===== config.mk =====
export PLATFORM = asap7
export DESIGN_NAME = comparator_nbit_serial
export DESIGN_NICKNAME = d
export VERILOG_FILES = /design/src/rtl/comparator_nbit_serial.sv
export SDC_FILE = /design/constraint.sdc
export NUM_CORES = 1
export LEC_CHECK = 0
export ABC_CLOCK_PERIOD_IN_PS = 185
export BUFFER_PORTS_ARGS = -buffer_cell BUFx2_ASAP7_75t_R
export CAP_MARGIN = 30
export CORE_UTILIZATION = 45
export CORNER = BC
export DETAILED_ROUTE_END_ITERATION = 16
export PLACE_DENSITY = 0.68
export SLEW_MARGIN = 20
export SYNTH_ARGS = -nofsm -noshare
export SYNTH_HDL_FRONTEND = slang
export SYNTH_SLANG_ARGS = --single-unit

===== constraint.sdc =====
# times in ps, capacitances in fF
create_clock -name clk -period 185 [get_ports clk]
set_input_delay 9.25 -clock clk [delete_from_list [all_inputs] [get_ports clk]]
set_output_delay 9.25 -clock clk [all_outputs]
set_load 1 [all_outputs]

===== src/rtl/comparator_nbit_serial.sv =====
// rtl/comparator_nbit_serial.sv - bit-serial MSB-first unsigned magnitude comparator
module comparator_nbit_serial #(
    parameter int WIDTH = 8,
    parameter int IDXW  = $clog2(WIDTH)
) (
    input  logic             clk,
    input  logic             rst_n,
    input  logic             start,
    input  logic [WIDTH-1:0] a,
    input  logic [WIDTH-1:0] b,
    output logic             busy,
    output logic             done,
    output logic             a_maior_que_b,
    output logic             a_menor_que_b,
    output logic             a_igual_b,
    output logic [IDXW-1:0]  diff_idx
);

    typedef enum logic {
        S_IDLE    = 1'b0,
        S_COMPARE = 1'b1
    } state_t;

    state_t            state;
    state_t            state_nxt;

    logic [WIDTH-1:0]  a_sh;
    logic [WIDTH-1:0]  b_sh;
    logic [IDXW-1:0]   cnt;
    logic              gt_f;
    logic              lt_f;
    logic [IDXW-1:0]   idx_f;

    logic              load;
    logic              step;
    logic              finish;

    // 1-bit compare slice: the current MSB pair only decides while no earlier bit has
    logic              a_bit;
    logic              b_bit;
    logic              decide_now;
    logic              gt_nxt;
    logic              lt_nxt;
    logic [IDXW-1:0]   idx_nxt;

    assign a_bit      = a_sh[WIDTH-1];
    assign b_bit      = b_sh[WIDTH-1];
    assign decide_now = ~gt_f & ~lt_f & (a_bit ^ b_bit);
    assign gt_nxt     = decide_now ? a_bit : gt_f;
    assign lt_nxt     = decide_now ? b_bit : lt_f;
    assign idx_nxt    = decide_now ? cnt   : idx_f;

    assign busy = (state == S_COMPARE);

    // State register
    always_ff @(posedge clk or negedge rst_n) begin
        if (!rst_n) begin
            state <= S_IDLE;
        end else begin
            state <= state_nxt;
        end
    end

    // Next-state and datapath control: accept start only in IDLE, stop after bit 0
    always_comb begin
        state_nxt = state;
        load      = 1'b0;
        step      = 1'b0;
        finish    = 1'b0;
        case (state)
            S_IDLE: begin
                if (start) begin
                    load      = 1'b1;
                    state_nxt = S_COMPARE;
                end
            end
            S_COMPARE: begin
                step = 1'b1;
                if (cnt == '0) begin
                    finish    = 1'b1;
                    state_nxt = S_IDLE;
                end
            end
            default: begin
                state_nxt = S_IDLE;
            end
        endcase
    end

    // Operand shifters, bit counter and sticky decision flags
    always_ff @(posedge clk or negedge rst_n) begin
        if (!rst_n) begin
            a_sh  <= '0;
            b_sh  <= '0;
            cnt   <= '0;
            gt_f  <= 1'b0;
            lt_f  <= 1'b0;
            idx_f <= '0;
        end else if (load) begin
            a_sh  <= a;
            b_sh  <= b;
            cnt   <= IDXW'(WIDTH - 1);
            gt_f  <= 1'b0;
            lt_f  <= 1'b0;
            idx_f <= '0;
        end else if (step) begin
            a_sh  <= {a_sh[WIDTH-2:0], 1'b0};
            b_sh  <= {b_sh[WIDTH-2:0], 1'b0};
            cnt   <= cnt - 1'b1;
            gt_f  <= gt_nxt;
            lt_f  <= lt_nxt;
            idx_f <= idx_nxt;
        end
    end

    // Result registers: updated only on the final compare edge, held otherwise
    always_ff @(posedge clk or negedge rst_n) begin
        if (!rst_n) begin
            done          <= 1'b0;
            a_maior_que_b <= 1'b0;
            a_menor_que_b <= 1'b0;
            a_igual_b     <= 1'b0;
            diff_idx      <= '0;
        end else begin
            done <= finish;
            if (finish) begin
                a_maior_que_b <= gt_nxt;
                a_menor_que_b <= lt_nxt;
                a_igual_b     <= ~gt_nxt & ~lt_nxt;
                diff_idx      <= idx_nxt;
            end
        end
    end

endmodule


==> results of run 1 <==
[layout by cell type (no fill, tap or decap)]
cell / count
OA21x2_ASAP7_75t_R: 2
OR2x2_ASAP7_75t_R: 3
OAI21x1_ASAP7_75t_R: 3
BUFx12_ASAP7_75t_R: 2
OA31x2_ASAP7_75t_R: 2
OR5x1_ASAP7_75t_R: 1
XOR2x2_ASAP7_75t_R: 1
NAND2x1_ASAP7_75t_R: 19
BUFx3_ASAP7_75t_R: 2
AO21x1_ASAP7_75t_R: 3
AOI22x1_ASAP7_75t_R: 2
OR3x2_ASAP7_75t_R: 1
BUFx8_ASAP7_75t_R: 1
AO32x1_ASAP7_75t_R: 2
AO221x2_ASAP7_75t_R: 1
OA211x2_ASAP7_75t_R: 14
INVx1_ASAP7_75t_R: 11
AND2x4_ASAP7_75t_R: 1
NOR2x2_ASAP7_75t_R: 1
AO22x1_ASAP7_75t_R: 1
NAND2x2_ASAP7_75t_R: 1
DFFASRHQNx1_ASAP7_75t_R: 32
NOR2x1_ASAP7_75t_R: 5
XNOR2x2_ASAP7_75t_R: 2
BUFx6f_ASAP7_75t_R: 1
BUFx2_ASAP7_75t_R: 54
AND5x1_ASAP7_75t_R: 2
OAI22x1_ASAP7_75t_R: 2
TIEHIx1_ASAP7_75t_R: 32
AO31x2_ASAP7_75t_R: 2
OR4x1_ASAP7_75t_R: 2
AND4x1_ASAP7_75t_R: 3
AOI21x1_ASAP7_75t_R: 15
INVx3_ASAP7_75t_R: 3
[routing by layer]
layer / wire [um] / GRT usage / part of all wire
M7: 0 / 0 / 0
M6: 0 / 0 / 0
M5: 11 / 0.0210 / 0.027
M4: 30 / 0.0272 / 0.073
M3: 210 / 0.124 / 0.51
M2: 159 / 0.137 / 0.39
[worst min-delay path by stage]
stage | startpoint | end | slack, ps
after detailed placement | rst_n | a_maior_que_b | 31
after global placement | rst_n | done | 30
after CTS | a[0] | a_sh[0] | 0.4
final | a[3] | a_sh[3] | 7
after global routing | a[7] | a_sh[7] | 6
after floorplan | rst_n | a_igual_b | -8
[layout make-up]
class,instances,area [um2],share of cell area
inverter,14,0.700,0.0225
tie,32,1.40,0.0450
sequential,32,12.1,0.390
tap,52,1.52,0.0488
clock buffer,8,1.01,0.0323
timing repair buffer,52,3.89,0.125
multi-input combinational,91,10.5,0.336
[power breakdown]
part,switching (mW),internal (mW)
Clock,0.0896,0.133
Combinational,0.272,0.260
Sequential,0.108,0.397
[timing repair]
action / in CTS / in global routing
endpoints found under the setup margin: 1 / 0
setup buffers: 0 / 0
hold endpoints to repair: 49 / 1
hold buffers: 22 / 1
[sequential cells by signal, summed over array words and instances (netlist names)]
signal	count
a_sh	8
b_sh	8
cnt	3
diff_idx	3
idx_f	3
a_igual_b	1
a_maior_que_b	1
a_menor_que_b	1
busy	1
done	1
gt_f	1
lt_f	1
[worst reg2reg max path, stage delays in order, from the launching register on]
cell and delay [ps]:
DFFASRHQNx1_ASAP7_75t_R 45, BUFx6f_ASAP7_75t_R 25, INVx3_ASAP7_75t_R 33, AND5x1_ASAP7_75t_R 35, AO22x1_ASAP7_75t_R 17
[kinds of logic after synthesis]
kind of cell / count (synthesis) / share of synthesized area
xor+xnor: 3 / 0.0198
other cells: 1 / 0.00180
simple gates: 39 / 0.155
flops: 32 / 0.499
compound gates: 49 / 0.255
buf+inv: 24 / 0.0695
==> run_summary.xml, run 1 <==
<?xml version="1.0" encoding="UTF-8"?>
<metrics>
  <group name="global_routing">
    <metric name="pin_count_of_the_biggest_net_entering_global_routing" unit="">35</metric>
    <metric name="grt.overflow.total" unit="">0</metric>
    <metric name="grt_use_total" unit="">0.0631</metric>
    <metric name="first_pass_grt_wire_length" unit="um">717</metric>
    <metric name="via_count_of_the_first_global_routing_pass" unit="">1628</metric>
  </group>
  <group name="setup_path">
    <metric name="critical_path.reg2reg.endpoint" unit="">diff_idx[2]</metric>
    <metric name="critical_path_arrival" unit="ps">165</metric>
    <metric name="cp-end-kind" unit="">output port</metric>
    <metric name="reg2reg_depth" unit="">4</metric>
    <metric name="critical_path_buf_inv_count" unit="">3</metric>
    <metric name="critPathSlowestCell" unit="">DFFASRHQNx1_ASAP7_75t_R</metric>
    <metric name="cp_top_family" unit="">buffers and inverters</metric>
    <metric name="capture_point_of_the_worst_path" unit="">busy</metric>
    <metric name="reg2reg_setup_slack" unit="ps">17</metric>
    <metric name="crit_path_start_kind" unit="">flop</metric>
    <metric name="critPathLaunch" unit="">busy</metric>
    <metric name="critical_path_required" unit="ps">176</metric>
    <metric name="regToRegStartpoint" unit="">busy</metric>
    <metric name="critical-path-max-stage-delay" unit="ps">45</metric>
    <metric name="cp_max_fo" unit="">34</metric>
    <metric name="worst-path-stages" unit="">3</metric>
    <metric name="path_cells" unit="">BUFx6f -&gt; INVx3 -&gt; BUFx2</metric>
    <metric name="criticalPathCategory" unit="">reg2out</metric>
  </group>
  <group name="timing">
    <metric name="fin_worst_skew" unit="ps">3.36</metric>
    <metric name="worst_pin_slew" unit="ps">56.6</metric>
    <metric name="slew_viol_final" unit="">0</metric>
    <metric name="period_share" unit="">0.942</metric>
    <metric name="slew-limit-headroom" unit="">0.823</metric>
    <metric name="timing.fmax" unit="GHz">5.74</metric>
    <metric name="post-route-min-period" unit="ps">174</metric>
    <metric name="hold_violations" unit="">0</metric>
    <metric name="holdWs" unit="ps">6.52</metric>
    <metric name="grt_setup_unrepaired" unit="">no</metric>
    <metric name="setup_viol" unit="">0</metric>
    <metric name="setup_total_negative_slack" unit="ps">0</metric>
    <metric name="post-route-worst-setup-slack" unit="ps">10.8</metric>
  </group>
  <group name="power">
    <metric name="powerDensity" unit="nW/um2">40500</metric>
    <metric name="max-vdd-ir-drop" unit="mV">8.30</metric>
    <metric name="post-layout-total-power" unit="mW">1.26</metric>
    <metric name="p_leak" unit="nW">14.7</metric>
  </group>
  <group name="synthesis">
    <metric name="synthArstFlopShare" unit="">1.00</metric>
    <metric name="yosys_most_used_dff" unit="">DFFASRHQNx1_ASAP7_75t_R</metric>
    <metric name="netlist_area" unit="um2">24.3</metric>
    <metric name="yosys.cell_count.top_type" unit="">DFFASRHQNx1_ASAP7_75t_R</metric>
    <metric name="count_of_distinct_cell_types_in_the_synthesized_netlist" unit="">33</metric>
    <metric name="synth_cells" unit="">148</metric>
    <metric name="netlist.area_leader.share" unit="">0.499</metric>
    <metric name="synth_area_leaders" unit="">DFFASRHQNx1_ASAP7_75t_R 50%, AOI21x1_ASAP7_75t_R 7.2%, NAND2x1_ASAP7_75t_R 6.8%, OA211x2_ASAP7_75t_R 6.7%, INVx1_ASAP7_75t_R 2.0%</metric>
    <metric name="synth.ff_latch_count" unit="">32</metric>
    <metric name="netlist.top_cell.by_area" unit="">DFFASRHQNx1_ASAP7_75t_R</metric>
    <metric name="ys_seq_area_frac" unit="">0.499</metric>
    <metric name="avgSynthCellArea" unit="um2">0.164</metric>
    <metric name="yosysWarningCount" unit="">1</metric>
    <metric name="top_post_synthesis_cells_by_count" unit="">32 x DFFASRHQNx1_ASAP7_75t_R, 19 x NAND2x1_ASAP7_75t_R, 15 x AOI21x1_ASAP7_75t_R</metric>
  </group>
  <group name="placed_design">
    <metric name="numPortBuffers" unit="">26</metric>
    <metric name="detailed_place.area" unit="um2">28.5</metric>
    <metric name="dp_wirelength" unit="um">291</metric>
    <metric name="dp.cells" unit="">251</metric>
    <metric name="placer_congestion" unit="">0.513</metric>
    <metric name="dp_slack" unit="ps">36.8</metric>
  </group>
  <group name="floorplanning">
    <metric name="num_io_pins" unit="">27</metric>
    <metric name="num_rows" unit="">26</metric>
    <metric name="die-height" unit="um">9.35</metric>
    <metric name="die_w" unit="um">9.35</metric>
    <metric name="core" unit="um2">51.2</metric>
    <metric name="floorplan.initialDensity" unit="">0.475</metric>
    <metric name="floorplan.die_area" unit="um2">87.4</metric>
  </group>
  <group name="drt">
    <metric name="detail_route.wirelength" unit="um">412</metric>
    <metric name="detail_route.drc_violations" unit="">0</metric>
    <metric name="viasPerCell" unit="">5.88</metric>
    <metric name="detailroute.via_count" unit="">1651</metric>
    <metric name="drt-wirelength-per-cell" unit="um">1.47</metric>
    <metric name="detail_route.first_pass.iterations" unit="">4</metric>
    <metric name="drtAntennaViolNets" unit="">0</metric>
    <metric name="detail_route.iter0.violations" unit="">28</metric>
  </group>
  <group name="finish">
    <metric name="final_layout_size_suffix_gt1_frac" unit="">0.410</metric>
    <metric name="final-instance-count-excl-fill" unit="">281</metric>
    <metric name="finalNetCount" unit="">247</metric>
    <metric name="area_delta_synth_final" unit="%">27.9</metric>
    <metric name="final_area" unit="um2">31.1</metric>
    <metric name="fillerInstances" unit="">275</metric>
    <metric name="antenna-diode-count" unit="">0</metric>
    <metric name="layout.core_utilization" unit="">0.608</metric>
  </group>
  <group name="clocking">
    <metric name="clk_path_buf_depth" unit="">2</metric>
    <metric name="cts_root_buffer_type" unit="">BUFx2_ASAP7_75t_R</metric>
    <metric name="clkLatencyLatePin" unit="ps">38</metric>
    <metric name="clock-sinks" unit="">32</metric>
    <metric name="cts_tree" unit="">done</metric>
    <metric name="path_clk_slew" unit="ps">23</metric>
    <metric name="cts.htree.levels" unit="">2</metric>
    <metric name="numCtsBuffers" unit="">5</metric>
    <metric name="post_cts.resized_instances" unit="">0</metric>
  </group>
  <group name="min_path">
    <metric name="holdCritPathClass" unit="">in2reg</metric>
    <metric name="hold_depth" unit="">5</metric>
  </group>
  <group name="status">
    <metric name="status" unit="">complete, no violations</metric>
  </group>
  <group name="flow_run">
    <metric name="max-cap-violations" unit="">0</metric>
  </group>
</metrics>
No activity file was read; power rests on OpenSTA's default activity.
==> inputs of run 2 (changes only) <==
ABC_CLOCK_PERIOD_IN_PS = 142   (was 185)
PLACE_DENSITY = 0.7   (was 0.68)
clock period = 142 ps   (was 185 ps; I/O delays follow)
==> run_summary.xml, run 2 (synthesis gave the netlist of run 1 again) <==
<?xml version="1.0" encoding="UTF-8"?>
<metrics>
  <group name="status">
    <metric name="status" unit="">finished with violations</metric>
    <metric name="failed_checks" unit="">setup timing</metric>
  </group>
  <group name="clocking">
    <metric name="numCtsBuffers" unit="">5</metric>
    <metric name="cts_tree" unit="">done</metric>
    <metric name="cts_root_buffer_type" unit="">BUFx2_ASAP7_75t_R</metric>
    <metric name="cts.htree.levels" unit="">2</metric>
    <metric name="clkLatencyLatePin" unit="ps">37</metric>
    <metric name="clk_path_buf_depth" unit="">2</metric>
    <metric name="clock-sinks" unit="">32</metric>
    <metric name="path_clk_slew" unit="ps">22</metric>
  </group>
  <group name="finish">
    <metric name="layout.core_utilization" unit="">0.630</metric>
    <metric name="final_layout_size_suffix_gt1_frac" unit="">0.447</metric>
    <metric name="antenna-diode-count" unit="">0</metric>
    <metric name="final_area" unit="um2">32.3</metric>
    <metric name="final-instance-count-excl-fill" unit="">296</metric>
    <metric name="finalNetCount" unit="">262</metric>
    <metric name="fillerInstances" unit="">276</metric>
    <metric name="layout_common_cells" unit="">56 x BUFx2_ASAP7_75t_R, 32 x DFFASRHQNx1_ASAP7_75t_R, 32 x TIEHIx1_ASAP7_75t_R</metric>
    <metric name="layout_commonest_cell" unit="">BUFx2_ASAP7_75t_R</metric>
    <metric name="area_delta_synth_final" unit="%">32.7</metric>
    <metric name="biggestRegsByFlops" unit="">a_sh (8), b_sh (8)</metric>
  </group>
  <group name="global_routing">
    <metric name="grt.overflow.total" unit="">0</metric>
    <metric name="grt_use_total" unit="">0.0695</metric>
    <metric name="pin_count_of_the_biggest_net_entering_global_routing" unit="">26</metric>
    <metric name="via_count_of_the_first_global_routing_pass" unit="">1774</metric>
    <metric name="first_pass_grt_wire_length" unit="um">778</metric>
    <metric name="grt.busiest_layer" unit="">M3</metric>
    <metric name="global_route.usage.m4" unit="">0.0314</metric>
    <metric name="grt_use_m3" unit="">0.147</metric>
    <metric name="grt.m2_usage" unit="">0.139</metric>
  </group>
  <group name="floorplanning">
    <metric name="die_w" unit="um">9.35</metric>
    <metric name="num_rows" unit="">26</metric>
    <metric name="floorplan.die_area" unit="um2">87.4</metric>
    <metric name="die-height" unit="um">9.35</metric>
    <metric name="floorplan.initialDensity" unit="">0.475</metric>
    <metric name="num_io_pins" unit="">27</metric>
    <metric name="core" unit="um2">51.2</metric>
  </group>
  <group name="power">
    <metric name="max-vdd-ir-drop" unit="mV">8.87</metric>
    <metric name="clock_power_share" unit="">0.123</metric>
    <metric name="sw_frac_of_total" unit="">0.377</metric>
    <metric name="netSwitchingPower" unit="uW">640</metric>
    <metric name="p_leak" unit="nW">16.0</metric>
    <metric name="internal_power" unit="mW">1.06</metric>
    <metric name="powerDensity" unit="nW/um2">52600</metric>
    <metric name="power.share.combinational" unit="">0.501</metric>
    <metric name="p_seq_frac" unit="">0.376</metric>
  </group>
  <group name="min_path">
    <metric name="holdCritPathClass" unit="">in2async</metric>
  </group>
  <group name="timing">
    <metric name="grt_setup_unrepaired" unit="">yes</metric>
    <metric name="hold_violations" unit="">0</metric>
    <metric name="setup_viol" unit="">21</metric>
    <metric name="period_share" unit="">1.03</metric>
    <metric name="post-route-worst-setup-slack" unit="ps">-4.30</metric>
    <metric name="slew_viol_final" unit="">0</metric>
    <metric name="post-route-min-period" unit="ps">146</metric>
    <metric name="fin_worst_skew" unit="ps">3.07</metric>
    <metric name="worst_pin_slew" unit="ps">80.9</metric>
    <metric name="slew-limit-headroom" unit="">0.747</metric>
    <metric name="timing.fmax" unit="GHz">6.84</metric>
  </group>
  <group name="drt">
    <metric name="detail_route.wirelength" unit="um">457</metric>
    <metric name="detail_route.iter0.violations" unit="">31</metric>
    <metric name="detail_route.first_pass.iterations" unit="">4</metric>
    <metric name="drtAntennaViolNets" unit="">0</metric>
    <metric name="drt-wirelength-per-cell" unit="um">1.54</metric>
    <metric name="detail_route.drc_violations" unit="">0</metric>
    <metric name="viasPerCell" unit="">5.94</metric>
    <metric name="detailroute.via_count" unit="">1758</metric>
  </group>
  <group name="placed_design">
    <metric name="placer_congestion" unit="">0.526</metric>
    <metric name="dp.cells" unit="">262</metric>
    <metric name="detailed_place.area" unit="um2">29.6</metric>
    <metric name="dp_slack" unit="ps">-0.405</metric>
    <metric name="dp_wirelength" unit="um">326</metric>
    <metric name="numPortBuffers" unit="">26</metric>
  </group>
  <group name="setup_path">
    <metric name="critPathLaunch" unit="">busy</metric>
    <metric name="critical_path_arrival" unit="ps">169</metric>
    <metric name="critPathSlowestCell" unit="">DFFASRHQNx1_ASAP7_75t_R</metric>
    <metric name="critical_path.reg2reg.endpoint" unit="">a_sh[5]</metric>
    <metric name="criticalPathCategory" unit="">reg2reg</metric>
    <metric name="crit_path_start_kind" unit="">flop</metric>
    <metric name="cp_max_fo" unit="">17</metric>
    <metric name="capture_point_of_the_worst_path" unit="">a_sh[5]</metric>
    <metric name="path_cells" unit="">BUFx3 -&gt; BUFx6f -&gt; OA211x2 -&gt; AOI21x1</metric>
    <metric name="cp-end-kind" unit="">flop</metric>
    <metric name="critical-path-max-stage-delay" unit="ps">52</metric>
    <metric name="critical_path_required" unit="ps">165</metric>
    <metric name="regToRegStartpoint" unit="">busy</metric>
    <metric name="reg2reg_setup_slack" unit="ps">-4</metric>
    <metric name="reg2reg_depth" unit="">4</metric>
  </group>
  <group name="flow_run">
    <metric name="max-cap-violations" unit="">0</metric>
  </group>
</metrics>
[run 2: how the worst min path moves through the flow]
stage	endpoint	slack, ps	startpoint
6_report	a_sh[0]	1	rst_n
5_1_grt	b_sh[4]	0.5	rst_n
4_1_cts	idx_f[1]	0.8	rst_n
3_5_place_dp	a_igual_b	28	rst_n
3_3_place_gp	done	28	rst_n
2_1_floorplan	a_igual_b	-10	rst_n
[run 2: metrics by stage]
| stage | total power [mW] | TNS, ps | hold slack, ps |
|---|---|---|---|
| 2_1_floorplan | 1.28 | 0 | -9.80 |
| 3_3_place_gp | 1.44 | 0 | 27.6 |
| 3_5_place_dp | 1.45 | -0.405 | 27.7 |
| 4_1_cts | 1.70 | -34.6 | 0.844 |
| 5_1_grt | 1.75 | -133 | 0.489 |
| 6_report | 1.70 | -52.5 | 1.35 |
[run 2: per-layer routing]
layer	share of wire	up-vias	wire length (um)
M1	-	674	-
M2	0.35	981	159
M3	0.52	90	237
M4	0.11	13	49
M5	0.024	0	11
M6	0	0	0
M7	0	-	0
[run 2: layout make-up]
cell class	count	area, um2	share of cell area
Sequential cell	32	12.1	0.376
Multi-Input combinational cell	91	10.5	0.324
Timing Repair Buffer	67	5.38	0.167
Tap cell	52	1.52	0.0470
Tie cell	32	1.40	0.0434
Inverter	14	0.700	0.0217
Clock buffer	8	0.685	0.0212
[run 2: power groups by stage]
| stage | clock [mW] | sequential (mW) | combinational [mW] |
|---|---|---|---|
| 6_report | 0.209 | 0.638 | 0.849 |
| 3_3_place_gp | 0 | 0.652 | 0.784 |
| 3_5_place_dp | 0 | 0.656 | 0.798 |
| 2_1_floorplan | 0 | 0.636 | 0.643 |
| 5_1_grt | 0.223 | 0.647 | 0.884 |
| 4_1_cts | 0.214 | 0.638 | 0.848 |
[run 2: worst max-delay path: cells and delay by family, from the launching register on]
kind | cells | cell delay, ps
buf+inv | 2 | 37
compound gates | 2 | 40
flops | 1 | 52
[run 2: what timing repair did]
action / in CTS / in global routing
setup buffers: 3 / 0
setup endpoints to repair: 2 / 25
pin swaps: 6 / 3
gates resized for setup: 1 / 1
hold endpoints to repair: 50 / 0
hold buffers: 23 / 0
==> inputs of run 3 (changes only) <==
ABC_CLOCK_PERIOD_IN_PS = 130   (was 142)
CORE_MARGIN = 0.75   (was unset)
clock period = 130 ps   (was 142 ps; I/O delays follow)
==> run_summary.xml, run 3 (synthesis gave the netlist of run 1 again) <==
<?xml version="1.0" encoding="UTF-8"?>
<metrics>
  <group name="global_routing">
    <metric name="pin_count_of_the_biggest_net_entering_global_routing" unit="">33</metric>
    <metric name="grt.overflow.total" unit="">0</metric>
    <metric name="grt_use_total" unit="">0.0826</metric>
    <metric name="first_pass_grt_wire_length" unit="um">801</metric>
    <metric name="via_count_of_the_first_global_routing_pass" unit="">1837</metric>
  </group>
  <group name="setup_path">
    <metric name="criticalPathCategory" unit="">reg2out</metric>
    <metric name="cp_max_fo" unit="">6</metric>
    <metric name="crit_path_start_kind" unit="">flop</metric>
    <metric name="reg2reg_setup_slack" unit="ps">-14</metric>
    <metric name="critical_path_required" unit="ps">124</metric>
    <metric name="cp-end-kind" unit="">output port</metric>
    <metric name="critical_path_arrival" unit="ps">138</metric>
  </group>
  <group name="placed_design">
    <metric name="placer_congestion" unit="">0.540</metric>
    <metric name="dp.cells" unit="">269</metric>
    <metric name="numPortBuffers" unit="">26</metric>
    <metric name="dp_wirelength" unit="um">324</metric>
  </group>
  <group name="drt">
    <metric name="detail_route.first_pass.iterations" unit="">4</metric>
    <metric name="detail_route.drc_violations" unit="">0</metric>
    <metric name="drtAntennaViolNets" unit="">0</metric>
    <metric name="viasPerCell" unit="">5.78</metric>
    <metric name="drt-wirelength-per-cell" unit="um">1.51</metric>
    <metric name="detailroute.via_count" unit="">1793</metric>
    <metric name="detail_route.iter0.violations" unit="">20</metric>
    <metric name="detail_route.wirelength" unit="um">467</metric>
  </group>
  <group name="power">
    <metric name="sw_frac_of_total" unit="">0.361</metric>
    <metric name="max-vdd-ir-drop" unit="mV">14.3</metric>
    <metric name="netSwitchingPower" unit="uW">772</metric>
    <metric name="internal_power" unit="mW">1.37</metric>
    <metric name="p_seq_frac" unit="">0.328</metric>
    <metric name="p_leak" unit="nW">19.0</metric>
    <metric name="power.share.combinational" unit="">0.565</metric>
    <metric name="powerDensity" unit="nW/um2">61700</metric>
    <metric name="clock_power_share" unit="">0.107</metric>
  </group>
  <group name="timing">
    <metric name="grt_setup_unrepaired" unit="">yes</metric>
    <metric name="timing.fmax" unit="GHz">6.94</metric>
    <metric name="post-route-worst-setup-slack" unit="ps">-14.1</metric>
    <metric name="fin_worst_skew" unit="ps">2.93</metric>
    <metric name="slew-limit-headroom" unit="">0.681</metric>
    <metric name="worst_pin_slew" unit="ps">102</metric>
    <metric name="holdWs" unit="ps">4.60</metric>
    <metric name="slew_viol_final" unit="">0</metric>
    <metric name="setup_viol" unit="">28</metric>
    <metric name="period_share" unit="">1.11</metric>
    <metric name="post-route-min-period" unit="ps">144</metric>
    <metric name="hold_violations" unit="">0</metric>
  </group>
  <group name="floorplanning">
    <metric name="floorplan.initialDensity" unit="">0.454</metric>
    <metric name="core" unit="um2">53.5</metric>
    <metric name="floorplan.die_area" unit="um2">78.3</metric>
    <metric name="die_w" unit="um">8.85</metric>
    <metric name="num_io_pins" unit="">27</metric>
    <metric name="die-height" unit="um">8.85</metric>
    <metric name="num_rows" unit="">27</metric>
  </group>
  <group name="finish">
    <metric name="final-instance-count-excl-fill" unit="">310</metric>
    <metric name="final_layout_size_suffix_gt1_frac" unit="">0.488</metric>
    <metric name="finalNetCount" unit="">274</metric>
    <metric name="layout_common_cells" unit="">53 x BUFx2_ASAP7_75t_R, 32 x DFFASRHQNx1_ASAP7_75t_R, 32 x TIEHIx1_ASAP7_75t_R</metric>
    <metric name="fillerInstances" unit="">264</metric>
    <metric name="biggestRegsByFlops" unit="">a_sh (8), b_sh (8)</metric>
    <metric name="area_delta_synth_final" unit="%">42.6</metric>
    <metric name="layout_commonest_cell" unit="">BUFx2_ASAP7_75t_R</metric>
    <metric name="antenna-diode-count" unit="">0</metric>
  </group>
  <group name="clocking">
    <metric name="cts_tree" unit="">done</metric>
    <metric name="clock-sinks" unit="">32</metric>
    <metric name="cts.htree.levels" unit="">2</metric>
    <metric name="clkLatencyLatePin" unit="ps">37</metric>
    <metric name="numCtsBuffers" unit="">5</metric>
    <metric name="path_clk_slew" unit="ps">23</metric>
    <metric name="cts_root_buffer_type" unit="">BUFx2_ASAP7_75t_R</metric>
    <metric name="clk_path_buf_depth" unit="">2</metric>
  </group>
  <group name="min_path">
    <metric name="holdCritPathClass" unit="">in2reg</metric>
  </group>
  <group name="status">
    <metric name="status" unit="">finished with violations</metric>
    <metric name="failed_checks" unit="">setup timing</metric>
  </group>
  <group name="flow_run">
    <metric name="max-cap-violations" unit="">0</metric>
  </group>
</metrics>
## run 3: routing by layer
layer / vias to the layer above / GRT usage / routed length [um]
M7: - / 0 / 0
M4: 13 / 0.0283 / 34
M6: 0 / 0 / 0
M3: 83 / 0.184 / 257
M2: 999 / 0.164 / 167
M5: 0 / 0.0229 / 8
M1: 698 / - / -
## run 3: worst paths after layout
path | startpoint | to | depth (start not counted)
max reg2reg | busy | idx_f[0] | 5
max | busy | busy | 4
min | b[1] | b_sh[1] | 5
min reg2reg | b_sh[4] | b_sh[5] | 1
min in group asynchronous | rst_n | done | 3
max in group asynchronous | rst_n | a_sh[2] | 3
## run 3: worst max-delay path, stage by stage, from the launching register on
cell                     delay (ps)
DFFASRHQNx1_ASAP7_75t_R          48
BUFx6f_ASAP7_75t_R               19
INVx6_ASAP7_75t_R                 8
BUFx12f_ASAP7_75t_R              12
BUFx6f_ASAP7_75t_R               10
## run 3: final cells by class
class                           count  area [um2]  area share
Tie cell                           32        1.40      0.0404
Multi-Input combinational cell     91        10.6       0.305
Tap cell                           54        1.57      0.0454
Timing Repair Buffer               79        7.55       0.218
Sequential cell                    32        12.1       0.350
Clock buffer                        8       0.685      0.0198
Inverter                           14       0.758      0.0219
## run 3: per-stage QoR
stage                util  setup slack, ps  setup TNS (ps)  power [mW]  cell area (um2)
floorplan               -            -9.14           -16.8        1.40             25.7
detailed placement  0.562            -7.82           -55.7        1.63             30.1
finish              0.648            -14.1            -193        2.14             34.7
CTS                 0.637            -13.8            -144        2.07             34.1
global placement    0.562            -6.11           -29.4        1.61             30.1
global route        0.648            -19.5            -282        2.21             34.7
## run 3: repair_timing
item / CTS / global route
setup buffers: 9 / 1
endpoints found under the hold margin: 50 / 0
gates resized for setup: 24 / 11
pin swaps: 10 / 8
hold buffers: 21 / 0
endpoints found under the setup margin: 20 / 27
cloned: 1 / 1
## run 3: power groups by stage
stage | sequential, mW | clock (mW) | combinational, mW
2_1_floorplan | 0.696 | 0 | 0.703
3_3_place_gp | 0.705 | 0 | 0.908
3_5_place_dp | 0.709 | 0 | 0.922
4_1_cts | 0.699 | 0.233 | 1.14
5_1_grt | 0.712 | 0.243 | 1.26
6_report | 0.701 | 0.229 | 1.21
